## src/rtl/pcie_rx_stream_adapter_pkg.sv

```systemverilog
// Shared widths, constants and types for the PCIe receive stream adapter.
package pcie_rx_stream_adapter_pkg;

    localparam int unsigned DATA_W = 32;
    localparam int unsigned BAR_W  = 7;
    localparam int unsigned KEEP_W = 4;
    localparam int unsigned CNT_W  = 16;

    localparam logic [KEEP_W-1:0] KEEP_ALL = 4'hF;

    typedef enum logic [1:0] {
        WAIT_SOF = 2'd0,
        IN_PKT   = 2'd1,
        DISCARD  = 2'd2
    } wr_state_e;

    // One data buffer entry: the word plus its end-of-frame marker
    typedef struct packed {
        logic              eof;
        logic [DATA_W-1:0] data;
    } buf_entry_t;

endpackage

```

## src/rtl/pcie_rx_stream_adapter_small_fifo.sv

```systemverilog
// Generic synchronous first-word-fall-through FIFO with full/empty/count.
module pcie_rx_stream_adapter_small_fifo #(
    parameter int unsigned WIDTH = 8,
    parameter int unsigned DEPTH = 4
) (
    input  logic                       clk,
    input  logic                       rst,
    input  logic                       push,
    input  logic [WIDTH-1:0]           din,
    input  logic                       pop,
    output logic [WIDTH-1:0]           dout,
    output logic                       full,
    output logic                       empty,
    output logic [$clog2(DEPTH):0]     count
);

    localparam int unsigned AW = $clog2(DEPTH);
    localparam int unsigned PW = AW + 1;

    logic [WIDTH-1:0] mem [DEPTH];
    logic [PW-1:0]    wr_ptr;
    logic [PW-1:0]    rd_ptr;

    assign empty = (wr_ptr == rd_ptr);
    assign full  = (wr_ptr[AW-1:0] == rd_ptr[AW-1:0]) && (wr_ptr[AW] != rd_ptr[AW]);
    assign count = wr_ptr - rd_ptr;
    assign dout  = mem[rd_ptr[AW-1:0]];

    // Pointer update; push into a full or pop from an empty FIFO is ignored
    always_ff @(posedge clk) begin
        if (rst) begin
            wr_ptr <= '0;
            rd_ptr <= '0;
        end else begin
            if (push && !full) wr_ptr <= wr_ptr + PW'(1);
            if (pop && !empty) rd_ptr <= rd_ptr + PW'(1);
        end
    end

    // Storage write
    always_ff @(posedge clk) begin
        if (push && !full) mem[wr_ptr[AW-1:0]] <= din;
    end

endmodule

```

## src/rtl/pcie_rx_stream_adapter.sv

```systemverilog
// Store-and-forward TRN receive front end: buffers whole TLPs, drops bad ones,
// and presents only committed packets as an AXI-stream with a BAR-hit vector.
module pcie_rx_stream_adapter
    import pcie_rx_stream_adapter_pkg::*;
#(
    parameter int unsigned DEPTH     = 64,
    parameter int unsigned BAR_DEPTH = 4
) (
    input  logic              clk,
    input  logic              rst,
    input  logic [DATA_W-1:0] i_trn_rd,
    input  logic              i_trn_rsof_n,
    input  logic              i_trn_reof_n,
    input  logic              i_trn_rsrc_rdy_n,
    output logic              o_trn_rdst_rdy_n,
    input  logic              i_trn_rerrfwd_n,
    input  logic              i_trn_rsrc_dsc_n,
    input  logic [BAR_W-1:0]  i_trn_rbar_hit_n,
    output logic [DATA_W-1:0] o_axi_ingress_data,
    output logic [KEEP_W-1:0] o_axi_ingress_keep,
    output logic              o_axi_ingress_last,
    output logic              o_axi_ingress_valid,
    input  logic              i_axi_ingress_ready,
    output logic [BAR_W-1:0]  o_bar_hit,
    output logic [CNT_W-1:0]  o_pkt_count,
    output logic [CNT_W-1:0]  o_drop_count
);

    localparam int unsigned AW  = $clog2(DEPTH);
    localparam int unsigned PW  = AW + 1;
    localparam int unsigned BCW = $clog2(BAR_DEPTH) + 1;

    wr_state_e        state, state_nxt;
    logic [PW-1:0]    wr_ptr, wr_ptr_nxt;
    logic [PW-1:0]    commit_ptr, commit_ptr_nxt;
    logic [PW-1:0]    rd_ptr;
    logic [PW-1:0]    pkt_len, pkt_len_nxt;
    logic [BAR_W-1:0] bar_lat, bar_lat_nxt;

    logic             beat_c, sof_c, eof_c, err_c, start_c;
    logic             mem_we_c, push_c, drop_c;
    logic [AW-1:0]    mem_waddr_c;
    logic [BAR_W-1:0] bar_push_c;

    buf_entry_t       mem [DEPTH];
    buf_entry_t       head_c;
    logic             valid_c, rd_fire_c, pop_c;
    logic [PW-1:0]    used_c;
    logic             rdy_n_nxt;

    logic [BAR_W-1:0] bar_head_c;
    logic             bar_full_c, bar_empty_c;
    logic [BCW-1:0]   bar_count_c;

    assign beat_c = !i_trn_rsrc_rdy_n && !o_trn_rdst_rdy_n;
    assign sof_c  = !i_trn_rsof_n;
    assign eof_c  = !i_trn_reof_n;
    assign err_c  = !i_trn_rerrfwd_n || !i_trn_rsrc_dsc_n;

    // Write-side decode: where the beat goes, whether the packet commits or is rewound
    always_comb begin
        state_nxt      = state;
        wr_ptr_nxt     = wr_ptr;
        commit_ptr_nxt = commit_ptr;
        pkt_len_nxt    = pkt_len;
        bar_lat_nxt    = bar_lat;
        bar_push_c     = bar_lat;
        mem_we_c       = 1'b0;
        mem_waddr_c    = wr_ptr[AW-1:0];
        push_c         = 1'b0;
        drop_c         = 1'b0;
        start_c        = 1'b0;

        case (state)
            WAIT_SOF: begin
                if (beat_c) begin
                    if (!sof_c || err_c) begin
                        drop_c    = 1'b1;
                        state_nxt = eof_c ? WAIT_SOF : DISCARD;
                    end else begin
                        start_c = 1'b1;
                    end
                end
            end
            IN_PKT: begin
                if (beat_c) begin
                    if (err_c) begin
                        drop_c     = 1'b1;
                        wr_ptr_nxt = commit_ptr;
                        state_nxt  = eof_c ? WAIT_SOF : DISCARD;
                    end else if (sof_c) begin
                        // Partial packet abandoned; this word opens a new one
                        drop_c  = 1'b1;
                        start_c = 1'b1;
                    end else if (eof_c) begin
                        mem_we_c       = 1'b1;
                        wr_ptr_nxt     = wr_ptr + PW'(1);
                        commit_ptr_nxt = wr_ptr + PW'(1);
                        push_c         = 1'b1;
                        state_nxt      = WAIT_SOF;
                    end else if (pkt_len == PW'(DEPTH - 2)) begin
                        // Word DEPTH-1 without EOF: packet can never fit, stop buffering it
                        drop_c     = 1'b1;
                        wr_ptr_nxt = commit_ptr;
                        state_nxt  = DISCARD;
                    end else begin
                        mem_we_c    = 1'b1;
                        wr_ptr_nxt  = wr_ptr + PW'(1);
                        pkt_len_nxt = pkt_len + PW'(1);
                    end
                end
            end
            DISCARD: begin
                if ((beat_c && eof_c) || !i_trn_rsrc_dsc_n) state_nxt = WAIT_SOF;
            end
            default: state_nxt = WAIT_SOF;
        endcase

        // First word of a packet always lands at the commit point
        if (start_c) begin
            mem_we_c    = 1'b1;
            mem_waddr_c = commit_ptr[AW-1:0];
            bar_lat_nxt = ~i_trn_rbar_hit_n;
            bar_push_c  = ~i_trn_rbar_hit_n;
            pkt_len_nxt = PW'(1);
            if (eof_c) begin
                wr_ptr_nxt     = commit_ptr + PW'(1);
                commit_ptr_nxt = commit_ptr + PW'(1);
                push_c         = 1'b1;
                state_nxt      = WAIT_SOF;
            end else begin
                wr_ptr_nxt = commit_ptr + PW'(1);
                state_nxt  = IN_PKT;
            end
        end
    end

    // Backpressure from pre-update occupancy; the 2-entry margin covers the beat in flight
    assign used_c    = wr_ptr - rd_ptr;
    assign rdy_n_nxt = (state_nxt != DISCARD) &&
                       ((used_c >= PW'(DEPTH - 2)) ||
                        (bar_count_c >= BCW'(BAR_DEPTH - 1)) || bar_full_c);

    // Read side: first-word-fall-through from the committed region only
    assign valid_c   = (rd_ptr != commit_ptr);
    assign head_c    = mem[rd_ptr[AW-1:0]];
    assign rd_fire_c = valid_c && i_axi_ingress_ready;
    assign pop_c     = rd_fire_c && head_c.eof;

    assign o_axi_ingress_valid = valid_c;
    assign o_axi_ingress_data  = valid_c ? head_c.data : '0;
    assign o_axi_ingress_last  = valid_c && head_c.eof;
    assign o_axi_ingress_keep  = KEEP_ALL;
    assign o_bar_hit           = (valid_c && !bar_empty_c) ? bar_head_c : '0;

    // FSM, pointers, flow control and counters
    always_ff @(posedge clk) begin
        if (rst) begin
            state            <= WAIT_SOF;
            wr_ptr           <= '0;
            commit_ptr       <= '0;
            rd_ptr           <= '0;
            pkt_len          <= '0;
            bar_lat          <= '0;
            o_trn_rdst_rdy_n <= 1'b1;
            o_pkt_count      <= '0;
            o_drop_count     <= '0;
        end else begin
            state            <= state_nxt;
            wr_ptr           <= wr_ptr_nxt;
            commit_ptr       <= commit_ptr_nxt;
            rd_ptr           <= rd_ptr + PW'(rd_fire_c);
            pkt_len          <= pkt_len_nxt;
            bar_lat          <= bar_lat_nxt;
            o_trn_rdst_rdy_n <= rdy_n_nxt;
            o_pkt_count      <= o_pkt_count + CNT_W'(push_c);
            o_drop_count     <= o_drop_count + CNT_W'(drop_c);
        end
    end

    // Packet data storage
    always_ff @(posedge clk) begin
        if (mem_we_c) mem[mem_waddr_c] <= '{eof: eof_c, data: i_trn_rd};
    end

    pcie_rx_stream_adapter_small_fifo #(
        .WIDTH (BAR_W),
        .DEPTH (BAR_DEPTH)
    ) u_bar_fifo (
        .clk   (clk),
        .rst   (rst),
        .push  (push_c),
        .din   (bar_push_c),
        .pop   (pop_c),
        .dout  (bar_head_c),
        .full  (bar_full_c),
        .empty (bar_empty_c),
        .count (bar_count_c)
    );

endmodule

```

## config.mk

```make
export PLATFORM = ihp-sg13g2
export DESIGN_NAME = pcie_rx_stream_adapter
export DESIGN_NICKNAME = d
export VERILOG_FILES = /design/src/rtl/pcie_rx_stream_adapter_pkg.sv /design/src/rtl/pcie_rx_stream_adapter_small_fifo.sv /design/src/rtl/pcie_rx_stream_adapter.sv
export SDC_FILE = /design/constraint.sdc
export NUM_CORES = 2
export LEC_CHECK = 0
export BUFFER_PORTS_ARGS = -buffer_cell sg13g2_buf_2
export CORE_MARGIN = 20
export CORE_UTILIZATION = 28
export DETAILED_ROUTE_END_ITERATION = 8
export GPL_TIMING_DRIVEN = 0
export RECOVER_POWER = 100
export SLEW_MARGIN = 25
export SYNTH_ARGS = -nofsm -noshare
export SYNTH_HDL_FRONTEND = slang
export SYNTH_HIERARCHICAL = 1
export SYNTH_SLANG_ARGS = --single-unit
export TNS_END_PERCENT = 30
```

## constraint.sdc

```tcl
create_clock -name clk -period 2.45 [get_ports clk]
set_input_delay 0.1225 -clock clk [delete_from_list [all_inputs] [get_ports clk]]
set_output_delay 0.1225 -clock clk [all_outputs]
set_load 0.1 [all_outputs]
```

==> flow_summary.json <==
{
  "die_h_um": 873,
  "antenna_found_initial": 20,
  "rsz0062_at_grt": "true",
  "start_util": 0.282,
  "postLayoutCoreUtil": 0.352,
  "port_buffers": 85,
  "tap_cells": 0,
  "layout_min_cycle_time_ps": 3030,
  "clk_latency_ps": 460,
  "grt_max_degree": 9,
  "root_buffer": "buf_16",
  "worst_pin_slew_ps": 654,
  "yosysMostFrequentCell": "dfrbpq_1",
  "drv_slew": 0,
  "finalCritPeriodShare": 1.24,
  "synth_seq_cells": 2218,
  "cpLargestDelayFamily": "buffers and inverters",
  "ant_nets": 0,
  "syn-instance-count": 6654,
  "hold_violations": 0,
  "synth_ff_type": "dfrbpq_1",
  "status": "complete, but fails checks",
  "num_rows": 219,
  "synth_area_um2": 194000,
  "drt_wl_total_mm": 587,
  "required_ps": 2780,
  "post-place-ws_ps": -3240,
  "cp-end-kind": "flip-flop",
  "die-area_um2": 762000,
  "cp_num_buf_inv": 10,
  "arrival_ps": 3360,
  "synth.area.top_cells": "dfrbpq_1 56%, mux2_1 20%, mux4_1 13%, buf_8 2.4%, buf_16 2.3%",
  "cts_htree_levels": 6,
  "track_usage": 0.0951,
  "drv_fanout": 0,
  "synth.distinct_cells": 43,
  "dr_total_vias": 67300,
  "area_growth_pct": 24.8,
  "setup_viol": 1937,
  "ir_worst_vdd_v": 0.00865,
  "synthSimpleGateAreaFrac": 0.0230,
  "cts_made_buffers": 351,
  "slowest_stage": "buf_1",
  "drive_above_1_share": 0.142,
  "synth_compound_area_frac": 0.0102,
  "tns_ps": -550190,
  "cp_cell_sequence": "or2_1 > buf_1 > or4_1 > buf_1 > dlygate4sd2_1 > buf_1 > buf_1 > buf_4 > nor3_1 > or2_2 > buf_8 > nand2_1 > buf_4 > buf_8 > buf_1 > mux2_1",
  "die_w_um": 873,
  "critical_path.max_stage_delay_ps": 400,
  "seq_area_frac_synth": 0.559,
  "via_per_inst": 6.65,
  "maxCapViolCount": 0,
  "gp_congestion": 0.476,
  "place_hpwl_mm": 464,
  "syn_area_per_cell_um2": 29.2,
  "yosys_warnings": 4,
  "synth_commonest_cells": "2218 x dfrbpq_1, 2139 x mux2_1, 655 x mux4_1",
  "min_path_type": "in -> reg",
  "grt_pass1_wl_mm": 757,
  "cts_sinks": 2218,
  "fillers": 41100,
  "clk_pin_slew_ps": 30,
  "path_common_cell": "buf_1",
  "coreArea_um2": 689000,
  "grt_pass1_vias": 68000,
  "power_density_nw_per_um2": 375,
  "tritoncts": "built",
  "avgRoutedWirePerCell_um": 58.0,
  "violations": "negative setup slack",
  "crit_type": "reg -> reg",
  "power_leakage_nw": 29900,
  "synth_top_cell_by_area": "dfrbpq_1",
  "worst_setup_path_start_kind": "flip-flop",
  "synth_xor_area_frac": 0.00531,
  "io_pins": 125,
  "multiInputGateArea_um2": 72000,
  "critPathMaxFanout": 8,
  "final_nets": 10100,
  "max_freq_ghz": 0.330,
  "first_pass_iters": 5,
  "drt_iter0_drc": 5492,
  "remaining_drc_errors": 0,
  "fin_ws_ps": -578,
  "clockBufferDepth": 4,
  "synth_comb_area_leader": "multiplexers",
  "finClkSkew_ps": 19.7,
  "seq_area_um2": 109000,
  "synth_top_area_share": 0.559,
  "synthMuxAreaShare": 0.331,
  "max-slew-margin-rel": 0.739,
  "overflow": 0
}
worst reg2reg max path, stage by stage (launching register included):
cell	delay [ps]
dfrbpq_1	210
or2_1	90
buf_1	130
or4_1	110
buf_1	120
dlygate4sd2_1	240
buf_1	230
buf_1	240
buf_4	180
nor3_1	50
or2_2	180
buf_8	130
nand2_1	50
buf_4	150
buf_8	130
buf_1	410
mux2_1	270
sequential cells by signal (all words and copies together) (netlist names), 16 cells and up, named ones only:
register and flops:
o_drop_count 16, u_bar_fifo/mem 28, mem 2112, o_pkt_count 16
cell type report:
| class | count | share of cell area |
|---|---|---|
| tie | 2222 | 0.0665 |
| inverter | 20 | 0.000569 |
| timing repair buffer | 861 | 0.0503 |
| multi-input combinational | 3600 | 0.297 |
| sequential | 2218 | 0.448 |
| buffer | 808 | 0.0631 |
| clock buffer | 394 | 0.0738 |
| antenna | 1 | 0.0000225 |
power breakdown:
part | switching [W] | internal, W | total (W)
Combinational | 0.00341 | 0.00223 | 0.00564
Clock | 0.0121 | 0.0234 | 0.0355
Sequential | 0.000129 | 0.0496 | 0.0497
stage by stage:
| step | cells | hold WS, ps | instance area [um^2] | total power (W) |
|---|---|---|---|---|
| final | 10100 | 221 | 242000 | 0.0908 |
| after global routing | 10100 | 9.19 | 242000 | 0.0921 |
| after CTS | 10100 | 37.4 | 241000 | 0.0904 |
| after detailed placement | 9576 | 276 | 216000 | 0.0551 |
| after global placement | 8959 | 272 | 211000 | 0.0547 |
| after floorplan | 8874 | 175 | 210000 | 0.0530 |
cells by family after synthesis:
| group | count (synthesis) |
|---|---|
| buffers and inverters | 834 |
| AOI/OAI and AO/OA | 203 |
| muxes | 2819 |
| xor gates and xnor gates | 71 |
| and+or+nand+nor | 507 |
| DFF | 2218 |
| other | 2 |
per-layer routing:
| metal | wire length, um | GRT usage |
|---|---|---|
| Metal5 | 2640 | 0.000759 |
| Metal4 | 35100 | 0.0104 |
| Metal3 | 273000 | 0.162 |
| Metal2 | 276000 | 0.212 |
worst paths after layout:
path | from | endpoint | slack, ps | depth (start not counted)
min | i_trn_rd[8] | mem[47][8]$_DFFE_PP_ | 220 | 4
max reg2reg | o_trn_rdst_rdy_n$_SDFF_PP1_ | mem[26][17]$_DFFE_PP_ | -580 | 16
min reg2reg | mem[30][32]$_DFFE_PP_ | mem[30][32]$_DFFE_PP_ | 280 | 2
max | o_trn_rdst_rdy_n$_SDFF_PP1_ | mem[26][17]$_DFFE_PP_ | -580 | 16
layout by cell type, fill, tap and decap left out, drive strengths merged, types with 11 or more instances in the layout:
cell	n
a21oi	76
buf	2011
dlygate4sd3	42
nand3	37
nand4	14
mux2	2164
nor4	11
nand2b	24
mux4	655
o21ai	98
and2	80
nor3	36
dfrbpq	2218
inv	20
nand2	144
xor2	32
tiehi	2222
nor2	87
nor2b	38
xnor2	39
repair_timing:
action / CTS / global route
endpoints found under the hold margin: 123 / 4
setup endpoints to repair: 1479 / 1490
hold buffers: 40 / 2
pin swaps: 43 / 59
setup buffers: 78 / 43
cloned: 0 / 0
resized for setup: 885 / 277
Note: power is estimated with default switching activity, not from simulation.
